**config.mk**
```make
export PLATFORM = ihp-sg13g2
export DESIGN_NAME = scp_loader
export DESIGN_NICKNAME = d
export VERILOG_FILES = /design/src/rtl/scp_loader.sv
export SDC_FILE = /design/constraint.sdc
export NUM_CORES = 1
export LEC_CHECK = 0
export BUFFER_PORTS_ARGS = -buffer_cell sg13g2_buf_2
export CAP_MARGIN = 20
export CORE_ASPECT_RATIO = 2
export CORE_UTILIZATION = 45
export CTS_BUF_LIST = sg13g2_buf_16
export DETAILED_ROUTE_END_ITERATION = 16
export GPL_TIMING_DRIVEN = 1
export PLACE_DENSITY = 0.72
export SYNTH_ARGS = -nofsm -noshare
export SYNTH_HDL_FRONTEND = slang
export SYNTH_SLANG_ARGS = --single-unit
export TNS_END_PERCENT = 20
```
**constraint.sdc**
```tcl
create_clock -name CLK -period 2.01 [get_ports CLK]
set_input_delay 0.1005 -clock CLK [delete_from_list [all_inputs] [get_ports CLK]]
set_output_delay 0.1005 -clock CLK [all_outputs]
set_load 0.01 [all_outputs]
```
**src/rtl/scp_loader.sv**
```systemverilog
// Serial program loader: decodes a framed byte stream, writes it through the SCP
// memory-edit port and holds the CPU in reset until the frame checksum verifies.
module scp_loader #(
    parameter logic [7:0] SYNC_BYTE   = 8'hA5,
    parameter int         EDIT_CYCLES = 2,
    parameter int         TIMEOUT     = 1000
) (
    input  logic       CLK,
    input  logic       AR,
    input  logic [7:0] RX_DATA,
    input  logic       RX_VALID,
    output logic       RX_READY,
    output logic [7:0] MEM_ADDR,
    output logic [7:0] MEM_DATA,
    output logic       MEM_EDIT,
    output logic       CPU_RST,
    output logic       BUSY,
    output logic       ERR
);

    localparam int TW = $clog2(TIMEOUT + 1);

    typedef enum logic [2:0] {
        S_IDLE,
        S_ADDR,
        S_COUNT,
        S_DATA,
        S_WRITE,
        S_SETTLE,
        S_CHECK,
        S_RELEASE
    } state_t;

    state_t        state_q, state_d;
    logic [7:0]    addr_q, addr_d;
    logic [7:0]    data_q, data_d;
    logic [7:0]    sum_q, sum_d;
    logic [8:0]    cnt_q, cnt_d;
    logic [TW-1:0] timer_q, timer_d;
    logic [3:0]    edit_q, edit_d;
    logic          cpu_rst_q, cpu_rst_d;
    logic          busy_q, busy_d;
    logic          err_q, err_d;

    logic          rx_ready;
    logic          xfer;
    logic          timed;
    logic [7:0]    sum_rx;

    always_ff @(posedge CLK or posedge AR) begin
        if (AR) begin
            state_q   <= S_IDLE;
            addr_q    <= 8'h00;
            data_q    <= 8'h00;
            sum_q     <= 8'h00;
            cnt_q     <= 9'd0;
            timer_q   <= '0;
            edit_q    <= 4'd0;
            cpu_rst_q <= 1'b0;
            busy_q    <= 1'b0;
            err_q     <= 1'b0;
        end else begin
            state_q   <= state_d;
            addr_q    <= addr_d;
            data_q    <= data_d;
            sum_q     <= sum_d;
            cnt_q     <= cnt_d;
            timer_q   <= timer_d;
            edit_q    <= edit_d;
            cpu_rst_q <= cpu_rst_d;
            busy_q    <= busy_d;
            err_q     <= err_d;
        end
    end

    always_comb begin
        state_d   = state_q;
        addr_d    = addr_q;
        data_d    = data_q;
        sum_d     = sum_q;
        cnt_d     = cnt_q;
        timer_d   = timer_q;
        edit_d    = edit_q;
        cpu_rst_d = cpu_rst_q;
        busy_d    = busy_q;
        err_d     = err_q;

        rx_ready = (state_q == S_IDLE) || (state_q == S_ADDR) || (state_q == S_COUNT) ||
                   (state_q == S_DATA) || (state_q == S_CHECK);
        timed    = (state_q == S_ADDR) || (state_q == S_COUNT) ||
                   (state_q == S_DATA) || (state_q == S_CHECK);
        xfer     = RX_VALID && rx_ready;
        sum_rx   = sum_q + RX_DATA;

        case (state_q)
            S_IDLE: begin
                if (xfer && (RX_DATA == SYNC_BYTE)) begin
                    state_d   = S_ADDR;
                    busy_d    = 1'b1;
                    cpu_rst_d = 1'b1;
                    err_d     = 1'b0;
                    sum_d     = 8'h00;
                end
            end
            S_ADDR: begin
                if (xfer) begin
                    addr_d  = RX_DATA;
                    sum_d   = sum_rx;
                    state_d = S_COUNT;
                end
            end
            S_COUNT: begin
                if (xfer) begin
                    // A zero count byte encodes a full 256-byte image.
                    cnt_d   = {(RX_DATA == 8'h00), RX_DATA};
                    sum_d   = sum_rx;
                    state_d = S_DATA;
                end
            end
            S_DATA: begin
                if (xfer) begin
                    data_d  = RX_DATA;
                    sum_d   = sum_rx;
                    edit_d  = 4'd0;
                    state_d = S_WRITE;
                end
            end
            S_WRITE: begin
                if (edit_q == 4'(EDIT_CYCLES - 1)) begin
                    state_d = S_SETTLE;
                end else begin
                    edit_d = edit_q + 4'd1;
                end
            end
            S_SETTLE: begin
                addr_d  = addr_q + 8'h01;
                cnt_d   = cnt_q - 9'd1;
                state_d = (cnt_q == 9'd1) ? S_CHECK : S_DATA;
            end
            S_CHECK: begin
                if (xfer) begin
                    if (sum_rx == 8'h00) begin
                        state_d = S_RELEASE;
                    end else begin
                        err_d   = 1'b1;
                        busy_d  = 1'b0;
                        state_d = S_IDLE;
                    end
                end
            end
            S_RELEASE: begin
                cpu_rst_d = 1'b0;
                busy_d    = 1'b0;
                state_d   = S_IDLE;
            end
            default: state_d = S_IDLE;
        endcase

        // Idle-gap watchdog; the abort overrides any state change above because it only fires without a transfer.
        if (timed) begin
            if (xfer) begin
                timer_d = '0;
            end else if (timer_q == TW'(TIMEOUT - 1)) begin
                timer_d = '0;
                err_d   = 1'b1;
                busy_d  = 1'b0;
                state_d = S_IDLE;
            end else begin
                timer_d = timer_q + 1'b1;
            end
        end else begin
            timer_d = '0;
        end
    end

    assign RX_READY = rx_ready;
    assign MEM_ADDR = addr_q;
    assign MEM_DATA = data_q;
    assign MEM_EDIT = (state_q == S_WRITE);
    assign CPU_RST  = cpu_rst_q;
    assign BUSY     = busy_q;
    assign ERR      = err_q;

endmodule

```
==> impl_results.md, run 1 <==
- Worst rel slew slack: 84.7%
- Num CTS Buffers: 9
- Avg WL per Cell: about 26 µm
- Hold-fix buffers, CTS: 0
- # IOs: 32
- Setup_tns: 0 ps
- Initial Util: 45.9%
- Setup ws final: 220 ps
- WL Metal2: roughly 7.0 mm
- Final Hold Viols: 0
- CTS tree: built
- Worst Path Required: ~2000 ps
- Critical path launch point type: register
- Chip height: between 150 and 200 µm
- DRT antenna net count: 0
- Power per cell area: between 600 and 700 nW/µm²
- Core Util, Final: around 52%
- Root buf cell: buf_16
- Post-layout minimum cycle time: 1790 ps
- Sequential share of power: approximately 50%
- P_int: 3.07 mW
- Mapped cell area: between 5000 and 6000 µm²
- Metal3 Routed Length: around 3.7 mm
- Clock latency on the worst-skew pair: 170 ps
- Postcts setup bufs: 0
- Seq cells post-synth: 53
- Number of global-route vias before repair: 2774
- Max Slew Vio Count: 0
- DP HPWL: 9.08 mm
- CTS H-tree lvls: 3
- Worst Skew: 6.41 ps
- Hold Crit Class: in2reg
- Final cycle utilization of the critical path: 89.1%
- Tapcell Cnt: 0
- Die X: about 120 µm
- Maximum vdd drop: 0.00574 V
- FMAX: 559 MHz
- # setup viols final: 0
- Layout overhead on the synthesized area: 12.7%
- CTS max path bufs: 2
- CP Class: reg2reg
- Non-Filler Cell Area, Final: approximately 6500 µm²
- Fin nets: approximately 450
- Min Hold Slack: 168 ps
- DP Worst Slack: roughly 230 ps
- Max-fanout violation count: 0
- Syn. warnings: 1
- Routed WL: 11.4 mm
- Placed instance area: 6120 µm²
- Share of post-route cells with drive strength above 1: 10.9%
- Port bufs: 31
- Total GRT Usage: 7.30%
- Post-Layout Cell Count: 441
- # DRC: 0
- Clock network fraction of total power: 22.6%
- Origin of the worst min-delay path: RX_DATA[0]
- Sw frac: between 20% and 30%
- First-pass GRT wire length: 18.5 mm
- Largest net degree at the start of global routing: 9
- Main synth FF type: dfrbpq_1
- Syn Inst Count: 390
- RSZ-0062 raised after global routing: false
- CP endpoint kind: register
- Pre-Repair DR Iteration Count: 4
- Row count: 42
- # diodes: 0
- CTS clock-pin slew for the worst setup and hold paths: 20 ps
- Register area share after synthesis: 44.7%
- CP arrival: 1810 ps
- Combinational Power Share: a little over a quarter
- Die ar.: 22600 µm²
- Placed cells: 429
- FILL cells: about 750
- Critical path startpoint: sum_q[1]$_DFFE_PP0P_
- Psw: roughly 1.2 mW
- Mapped Nets: between 400 and 500
- Reg2reg start: sum_q[1]$_DFFE_PP0P_
- Synth unique cells: 31
- Routed wire length on Metal4: around 670 µm
- Max_cap viols: 0
- Grt total ovfl: 0
- Outcome: finished clean
- Critical Path Fanout Max: 7
- Initial drt markers: 220
- Total Power: 4.23 mW
- Sink Count: 53
- Post_cts resized: 0
- Mean Syn Cell Area: about 15 µm²
- Vias per cell: ~6.5
- Core area: 12700 µm²
- DR vias: approximately 2.9k
- Worst Tran Pin Value: 384 ps
- Gpl congestion: 0.479
- Initial antenna violation count: 0
- Leakage Power: 414 nW
-- final timing paths --
kind	slack [ps]	to	cells after the start
worst max-delay path	220	state_q[1]$_DFF_PP0_	7
worst min-delay path	170	MEM_DATA[0]$_DFFE_PP0P_	2
worst max register to register	220	state_q[1]$_DFF_PP0_	7
worst min register to register	300	MEM_ADDR[2]$_DFFE_PP0P_	2
max in group asynchronous	1170	cnt_q[6]$_DFFE_PP0P_	5
min in group asynchronous	210	edit_q[2]$_DFFE_PP0P_	2
-- worst max-delay path, cell delays in order (launching register included) --
cell and delay (ps):
dfrbpq_1 230, a22oi_1 140, or4_2 220, a22oi_1 250
o21ai_1 170, mux2_2 180, nand4_1 290, o21ai_1 160
-- flip-flops by register name, indices dropped and copies added, names as in the netlist --
register / count
timer_q: 10
BUSY: 1
ERR: 1
MEM_DATA: 8
MEM_ADDR: 8
CPU_RST: 1
edit_q: 4
cnt_q: 9
sum_q: 8
state_q: 3
-- cells in the mapped netlist (all sizes together), types with 4 or more instances --
cell type | n | share of area, %
nor4 | 6 | 1.1
xnor2 | 11 | 2.8
buf | 19 | 2.9
dfrbpq | 53 | 45
a22oi | 4 | 0.75
a21oi | 29 | 4.5
inv | 24 | 2.3
nor3 | 9 | 1.4
nor2b | 5 | 0.78
o21ai | 41 | 6.4
nand3b | 5 | 1.1
xor2 | 9 | 2.3
nand2b | 8 | 1.3
mux2 | 11 | 3.5
and2 | 7 | 1.1
nor2 | 51 | 6.4
or2 | 9 | 1.4
a221oi | 10 | 2.5
nand2 | 35 | 4.4
a21o | 10 | 2.2
nand4 | 9 | 1.7
or3 | 5 | 1.1
nand3 | 16 | 2.5
-- cell families (layout without fill, tap and decap cells) --
logic type	Yosys count	count (layout)	synth area share, %
compound gates	94	94	16.4
xor+xnor	20	20	5.00
buf+inv	43	94	5.16
flops	53	53	44.7
mux	11	11	3.50
simple gates	169	169	25.3
-- metal layers --
| metal | track usage [%] | part of all wire (%) | up-vias |
|---|---|---|---|
| Metal1 | - | - | 1497 |
| Metal2 | 22.8 | 62 | 1292 |
| Metal3 | 8.13 | 32 | 97 |
| Metal4 | 0.376 | 5.8 | 0 |
| Metal5 | 0 | 0 | - |
-- cell type report --
class / count / area (µm²) / area share [%]
Multi-Input combinational cell: 294 / 2910 / 44.5
Sequential cell: 53 / 2600 / 39.7
Timing Repair Buffer: 58 / 481 / 7.35
Clock buffer: 9 / 408 / 6.24
Inverter: 24 / 131 / 2.00
Clock inverter: 3 / 16.3 / 0.250
-- cell usage in the layout, fill, tap and decap left out, types with 2 or more instances in the layout --
master	instances
buf_1	25
and2_1	7
nand2b_1	8
a21oi_1	29
nor2b_1	5
nand2_1	35
nand3_1	16
o21ai_1	41
mux2_1	9
xnor2_1	11
nand4_1	9
and3_1	3
a21o_1	10
dfrbpq_1	53
a22oi_1	4
nor4_1	6
a221oi_1	10
xor2_1	9
nor3_1	9
buf_16	9
buf_2	33
nand3b_1	5
nor2_1	50
mux2_2	2
inv_1	27
or2_1	8
or3_1	4
-- power by group through the flow --
stage	Combinational, mW	Clock [mW]	Sequential, mW
after floorplan	0.768	0	2.13
after global placement	1.09	0	2.15
after detailed placement	1.12	0	2.16
after CTS	1.12	0.968	2.16
after global routing	1.26	1.01	2.19
final	1.12	0.956	2.15
Power figures use the tool's default switching activity.
==> run 2, diff against run 1 <==
--- a/config.mk
+++ b/config.mk
@@ -8,11 +8,12 @@
 export BUFFER_PORTS_ARGS = -buffer_cell sg13g2_buf_2
 export CAP_MARGIN = 20
 export CORE_ASPECT_RATIO = 2
-export CORE_UTILIZATION = 45
+export CORE_UTILIZATION = 35
 export CTS_BUF_LIST = sg13g2_buf_16
 export DETAILED_ROUTE_END_ITERATION = 16
 export GPL_TIMING_DRIVEN = 1
-export PLACE_DENSITY = 0.72
+export PLACE_DENSITY = 0.6
+export REMOVE_ABC_BUFFERS = 1
 export SYNTH_ARGS = -nofsm -noshare
 export SYNTH_HDL_FRONTEND = slang
 export SYNTH_SLANG_ARGS = --single-unit
==> impl_results.md, run 2 (same netlist as run 1, synthesis figures left out) <==
- Sequential share of power: 51.1%
- Crit-path slowest cell: a22oi_1
- Post-layout minimum cycle time: 1770 ps
- Grt total ovfl: 0
- Port bufs: 31
- Die X: approximately 130 µm
- CTS H-tree lvls: 3
- Tapcell Cnt: 0
- Post_cts resized: 0
- Hold Crit Class: in2reg
- Worst Path Required: 2030 ps
- Worst rel slew slack: between 80% and 90%
- Leakage Power: 628 nW
- Maximum vdd drop: 0.00442 V
- # IOs: 32
- FMAX: 565 MHz
- Largest net degree at the start of global routing: 9
- CP Class: reg2reg
- First-pass GRT wire length: about 19 mm
- CTS clock-pin slew for the worst setup and hold paths: approximately 20 ps
- P_int: roughly 3.1 mW
- Max Slew Vio Count: 0
- # DRC: 0
- Biggest register: timer_q
- Root buf cell: buf_16
- Hold-fix buffers, CTS: 0
- Critical Path Fanout Max: 7
- Worst Path Buf+Inv: 0
- Row count: 47
- Final Hold Viols: 0
- Fin nets: 449
- Outcome: finished clean
- Gpl congestion: 0.473
- # setup viols final: 0
- Worst Skew: roughly 4.8 ps
- Post-Layout Cell Count: around 440
- Clock network fraction of total power: 22.8%
- Share of post-route cells with drive strength above 1: 10.5%
- Combinational Power Share: 26.1%
- Critical-path cell list: a22oi_1 -> or4_2 -> a22oi_1 -> o21ai_1 -> mux2_2 -> nand4_1 -> o21ai_1
- Final cycle utilization of the critical path: between 80% and 90%
- Avg WL per Cell: 26.8 µm
- CP endpoint kind: register
- Setup_tns: 0 ps
- Psw: about 1.2 mW
- RSZ-0062 raised after global routing: false
- Vias per cell: 6.71
- Sink Count: between 50 and 60
- Pre-Repair DR Iteration Count: 4
- Initial drt markers: 230
- Postcts setup bufs: 0
- Max incr delay on CP: between 200 and 300 ps
- Layout overhead on the synthesized area: 12.4%
- Initial Util: 36.0%
- Max-fanout violation count: 0
- Number of global-route vias before repair: 2840
- Most common cell after layout, fill and taps aside: dfrbpq_1
- Num CTS Buffers: 9
- CP arrival: 1790 ps
- Max_cap viols: 0
- Top Family by Delay on Critical Path: compound AO/OA/AOI/OAI gates
- CTS tree: built
- Regs by FF count: timer_q x10, cnt_q x9
- Most frequent cells in the layout: 53 x dfrbpq_1, 50 x nor2_1, 41 x o21ai_1
- DRT antenna net count: 0
- Routed WL: 11.8 mm
- Number of flip-flops in the largest register: 10
- Power per cell area: 648 nW/µm²
- DP HPWL: 9.21 mm
- Critical path launch point type: register
- Total GRT Usage: 6.10%
- Initial antenna violation count: 0
- CTS max path bufs: 2
- Core area: 16100 µm²
- Chip height: 217 µm
- DR vias: 2946
- Placed cells: between 400 and 500
- Die ar.: ~27000 µm²
- Clock latency on the worst-skew pair: 160 ps
- # diodes: 0
- Worst Tran Pin Value: ~420 ps
- Sw frac: between 20% and 30%
run 2: area by class of cell:
| cell class | instances | area, µm² |
|---|---|---|
| clock buffer | 9 | 408 |
| clock inverter | 3 | 16.3 |
| fill | 1019 | 9590 |
| inverter | 24 | 131 |
| multi-input combinational | 294 | 2910 |
| sequential | 53 | 2600 |
| timing repair buffer | 56 | 463 |
run 2: worst paths after layout:
check	from	endpoint	slack, ps	cells after the start
max in group asynchronous	AR	MEM_ADDR[7]$_DFFE_PP0P_	1150	4
min in group asynchronous	AR	MEM_DATA[5]$_DFFE_PP0P_	300	2
hold / removal	RX_DATA[0]	MEM_DATA[0]$_DFFE_PP0P_	170	2
setup / recovery	sum_q[1]$_DFFE_PP0P_	state_q[1]$_DFF_PP0_	240	7
setup reg to reg	sum_q[1]$_DFFE_PP0P_	state_q[1]$_DFF_PP0_	240	7
hold reg to reg	MEM_ADDR[2]$_DFFE_PP0P_	MEM_ADDR[2]$_DFFE_PP0P_	300	2
run 2: layer usage:
layer	global-route usage (%)	wire (µm)	share of wire, %
Metal2	17.8	7020	60
Metal3	7.76	4290	37
Metal4	0	435	3.7
Metal5	0	12	0.10
run 2: metrics by stage:
step	power [mW]	worst slack (ps)	util [%]	hold slack, ps	instance area [µm²]
after global routing	4.46	73.4	40.5	146	6520
after global placement	3.25	321	37.8	285	6100
after detailed placement	3.28	250	37.8	293	6100
after CTS	4.26	233	40.5	142	6520
after floorplan	2.86	492	-	206	5640
final	4.23	239	40.5	166	6520
run 2: power groups by stage:
stage	logic, mW	registers [mW]	clock network (mW)
after floorplan	0.697	2.16	0
after global placement	1.09	2.16	0
after detailed placement	1.11	2.17	0
after CTS	1.11	2.17	0.982
after global routing	1.24	2.21	1.01
final	1.10	2.16	0.966
run 2: worst reg2reg max path, delay by kind of cell (launching register included):
family	cells	stage delay, ps
AOI/OAI and AO/OA	4	720
and+or+nand+nor	2	490
DFF	1	240
muxes	1	180
==> run 3, diff against run 2 <==
--- a/config.mk
+++ b/config.mk
@@ -13,7 +13,9 @@
 export DETAILED_ROUTE_END_ITERATION = 16
 export GPL_TIMING_DRIVEN = 1
 export PLACE_DENSITY = 0.6
+export RECOVER_POWER = 100
 export REMOVE_ABC_BUFFERS = 1
+export SLEW_MARGIN = 30
 export SYNTH_ARGS = -nofsm -noshare
 export SYNTH_HDL_FRONTEND = slang
 export SYNTH_SLANG_ARGS = --single-unit
==> constraint.sdc (replaced) <==
create_clock -name CLK -period 1.9 [get_ports CLK]
set_input_delay 0.095 -clock CLK [delete_from_list [all_inputs] [get_ports CLK]]
set_output_delay 0.095 -clock CLK [all_outputs]
set_load 0.01 [all_outputs]
==> impl_results.md, run 3 (same netlist as run 1, synthesis figures left out) <==
- DP HPWL: 9.13 mm
- Root buf cell: buf_16
- RSZ-0062 raised after global routing: false
- Critical-path cell list: a22oi_1 -> or4_2 -> a22oi_1 -> buf_1 -> nand4_1 -> nand3_1 -> nand4_1 -> o21ai_1
- CP arrival: 1730 ps
- Layout overhead on the synthesized area: 12.2%
- Worst rel slew slack: a little over four fifths
- Grt total ovfl: 0
- Fin nets: 453
- Clock latency on the worst-skew pair: 160 ps
- CTS H-tree lvls: 3
- Biggest register: timer_q
- CP endpoint kind: register
- Regs by FF count: timer_q x10, cnt_q x9
- Most frequent cells in the layout: 53 x dfrbpq_1, 50 x nor2_1, 50 x buf_1
- CTS tree: built
- FILL cells: 1044
- CTS clock-pin slew for the worst setup and hold paths: 30 ps
- Num CTS Buffers: 9
- Die X: 126 µm
- Maximum vdd drop: a little over 0.007 V
- Row count: between 40 and 50
- Max Slew Vio Count: 0
- Critical Path Fanout Max: 6
- Placed instance area: 6130 µm²
- Avg WL per Cell: 26.2 µm
- Sink Count: 53
- Port bufs: 31
- Setup_tns: 0 ps
- CTS max path bufs: 2
- Placed cells: 431
- DR vias: between 2k and 3k
- Number of flip-flops in the largest register: 10
- # diodes: 0
- Leakage Power: 623 nW
- DRT antenna net count: 0
- Top Family by Delay on Critical Path: simple AND/OR/NAND/NOR gates
- Initial antenna violation count: 0
- Share of post-route cells with drive strength above 1: 5.64%
- Critical path launch point type: register
- Initial Util: 36.0%
- Chip height: 217 µm
- Worst Path Buf+Inv: 1
- Crit-path slowest cell: nand4_1
- Total GRT Usage: 6.20%
- Die ar.: 27400 µm²
- # setup viols final: 0
- Max-fanout violation count: 0
- Tapcell Cnt: 0
- First-pass GRT wire length: 18.7 mm
- Final Hold Viols: 0
- Hold Crit Class: in2reg
- CP Class: reg2reg
- Power per cell area: 683 nW/µm²
- Worst Tran Pin Value: 380 ps
- Number of global-route vias before repair: between 2k and 3k
- Most common cell after layout, fill and taps aside: dfrbpq_1
- Final cycle utilization of the critical path: 90.3%
- Post-Layout Cell Count: 443
- Initial drt markers: 256
- Reg2reg start: sum_q[1]$_DFFE_PP0P_
- Hold-fix buffers, CTS: 0
- Total Power: 4.45 mW
- Routed WL: 11.6 mm
- Core area: 16100 µm²
- FMAX: 583 MHz
- Worst Path Required: between 1500 and 2000 ps
- Postcts setup bufs: 0
- Largest net degree at the start of global routing: 9
- Max incr delay on CP: approximately 310 ps
- # DRC: 0
- Post-layout minimum cycle time: 1720 ps
- Critical path startpoint: sum_q[1]$_DFFE_PP0P_
- Gpl congestion: 0.483
- Outcome: finished clean
- Vias per cell: 6.47
- Pre-Repair DR Iteration Count: 4
- Max_cap viols: 0
- Origin of the worst min-delay path: RX_DATA[0]
- # IOs: 32
- Worst Skew: between 2 and 2.5 ps
- Post_cts resized: 0
- Non-Filler Cell Area, Final: 6520 µm²
-- run 3: changes by cell type in the layout (fill, tap and decap cells not counted) --
cell,change
buf_2,-21
buf_1,+25
-- run 3: through the flow --
step / util [%] / hold slack, ps / setup slack (ps)
global placement: 38.0 / 289 / 335
finish: 40.4 / 153 / 185
floorplan: - / 200 / 382
detailed placement: 38.0 / 288 / 230
global route: 40.4 / 141 / 40.4
CTS: 40.7 / 135 / 209
-- run 3: cell type report --
cell class	instances	area, µm²	share of cell area (%)
Inverter	24	131	2.01
Sequential cell	53	2600	39.8
Clock buffer	9	408	6.27
Timing Repair Buffer	60	454	6.96
Clock inverter	3	16.3	0.251
Multi-Input combinational cell	294	2910	44.7
-- run 3: routing by layer --
| metal | track usage, % | wire, µm | vias up | share of wire (%) |
|---|---|---|---|---|
| Metal5 | 0 | 0 | - | 0 |
| Metal4 | 0.218 | 554 | 0 | 4.8 |
| Metal3 | 8.13 | 4310 | 78 | 37 |
| Metal2 | 17.5 | 6730 | 1292 | 58 |
| Metal1 | - | - | 1498 | - |
-- run 3: path summary, 6_finish.rpt --
check / end / slack [ps] / depth (start not counted)
min: MEM_DATA[0]$_DFFE_PP0P_ / 150 / 2
max in group asynchronous: cnt_q[5]$_DFFE_PP0P_ / 1150 / 4
max: state_q[0]$_DFF_PP0_ / 180 / 8
min in group asynchronous: MEM_DATA[4]$_DFFE_PP0P_ / 250 / 2
min reg2reg: MEM_ADDR[2]$_DFFE_PP0P_ / 290 / 2
max reg2reg: state_q[0]$_DFF_PP0_ / 180 / 8
-- run 3: report_power, final --
group	switching, mW	internal (mW)
Combinational	0.659	0.484
Clock	0.333	0.693
Sequential	0.240	2.04
Total	1.23	3.22
-- run 3: worst reg2reg max path, stage by stage, from the launching register on --
cell and delay [ps]:
dfrbpq_1 230, a22oi_1 140, or4_2 220, a22oi_1 120, buf_1 160, nand4_1 130, nand3_1 60, nand4_1 310
o21ai_1 190
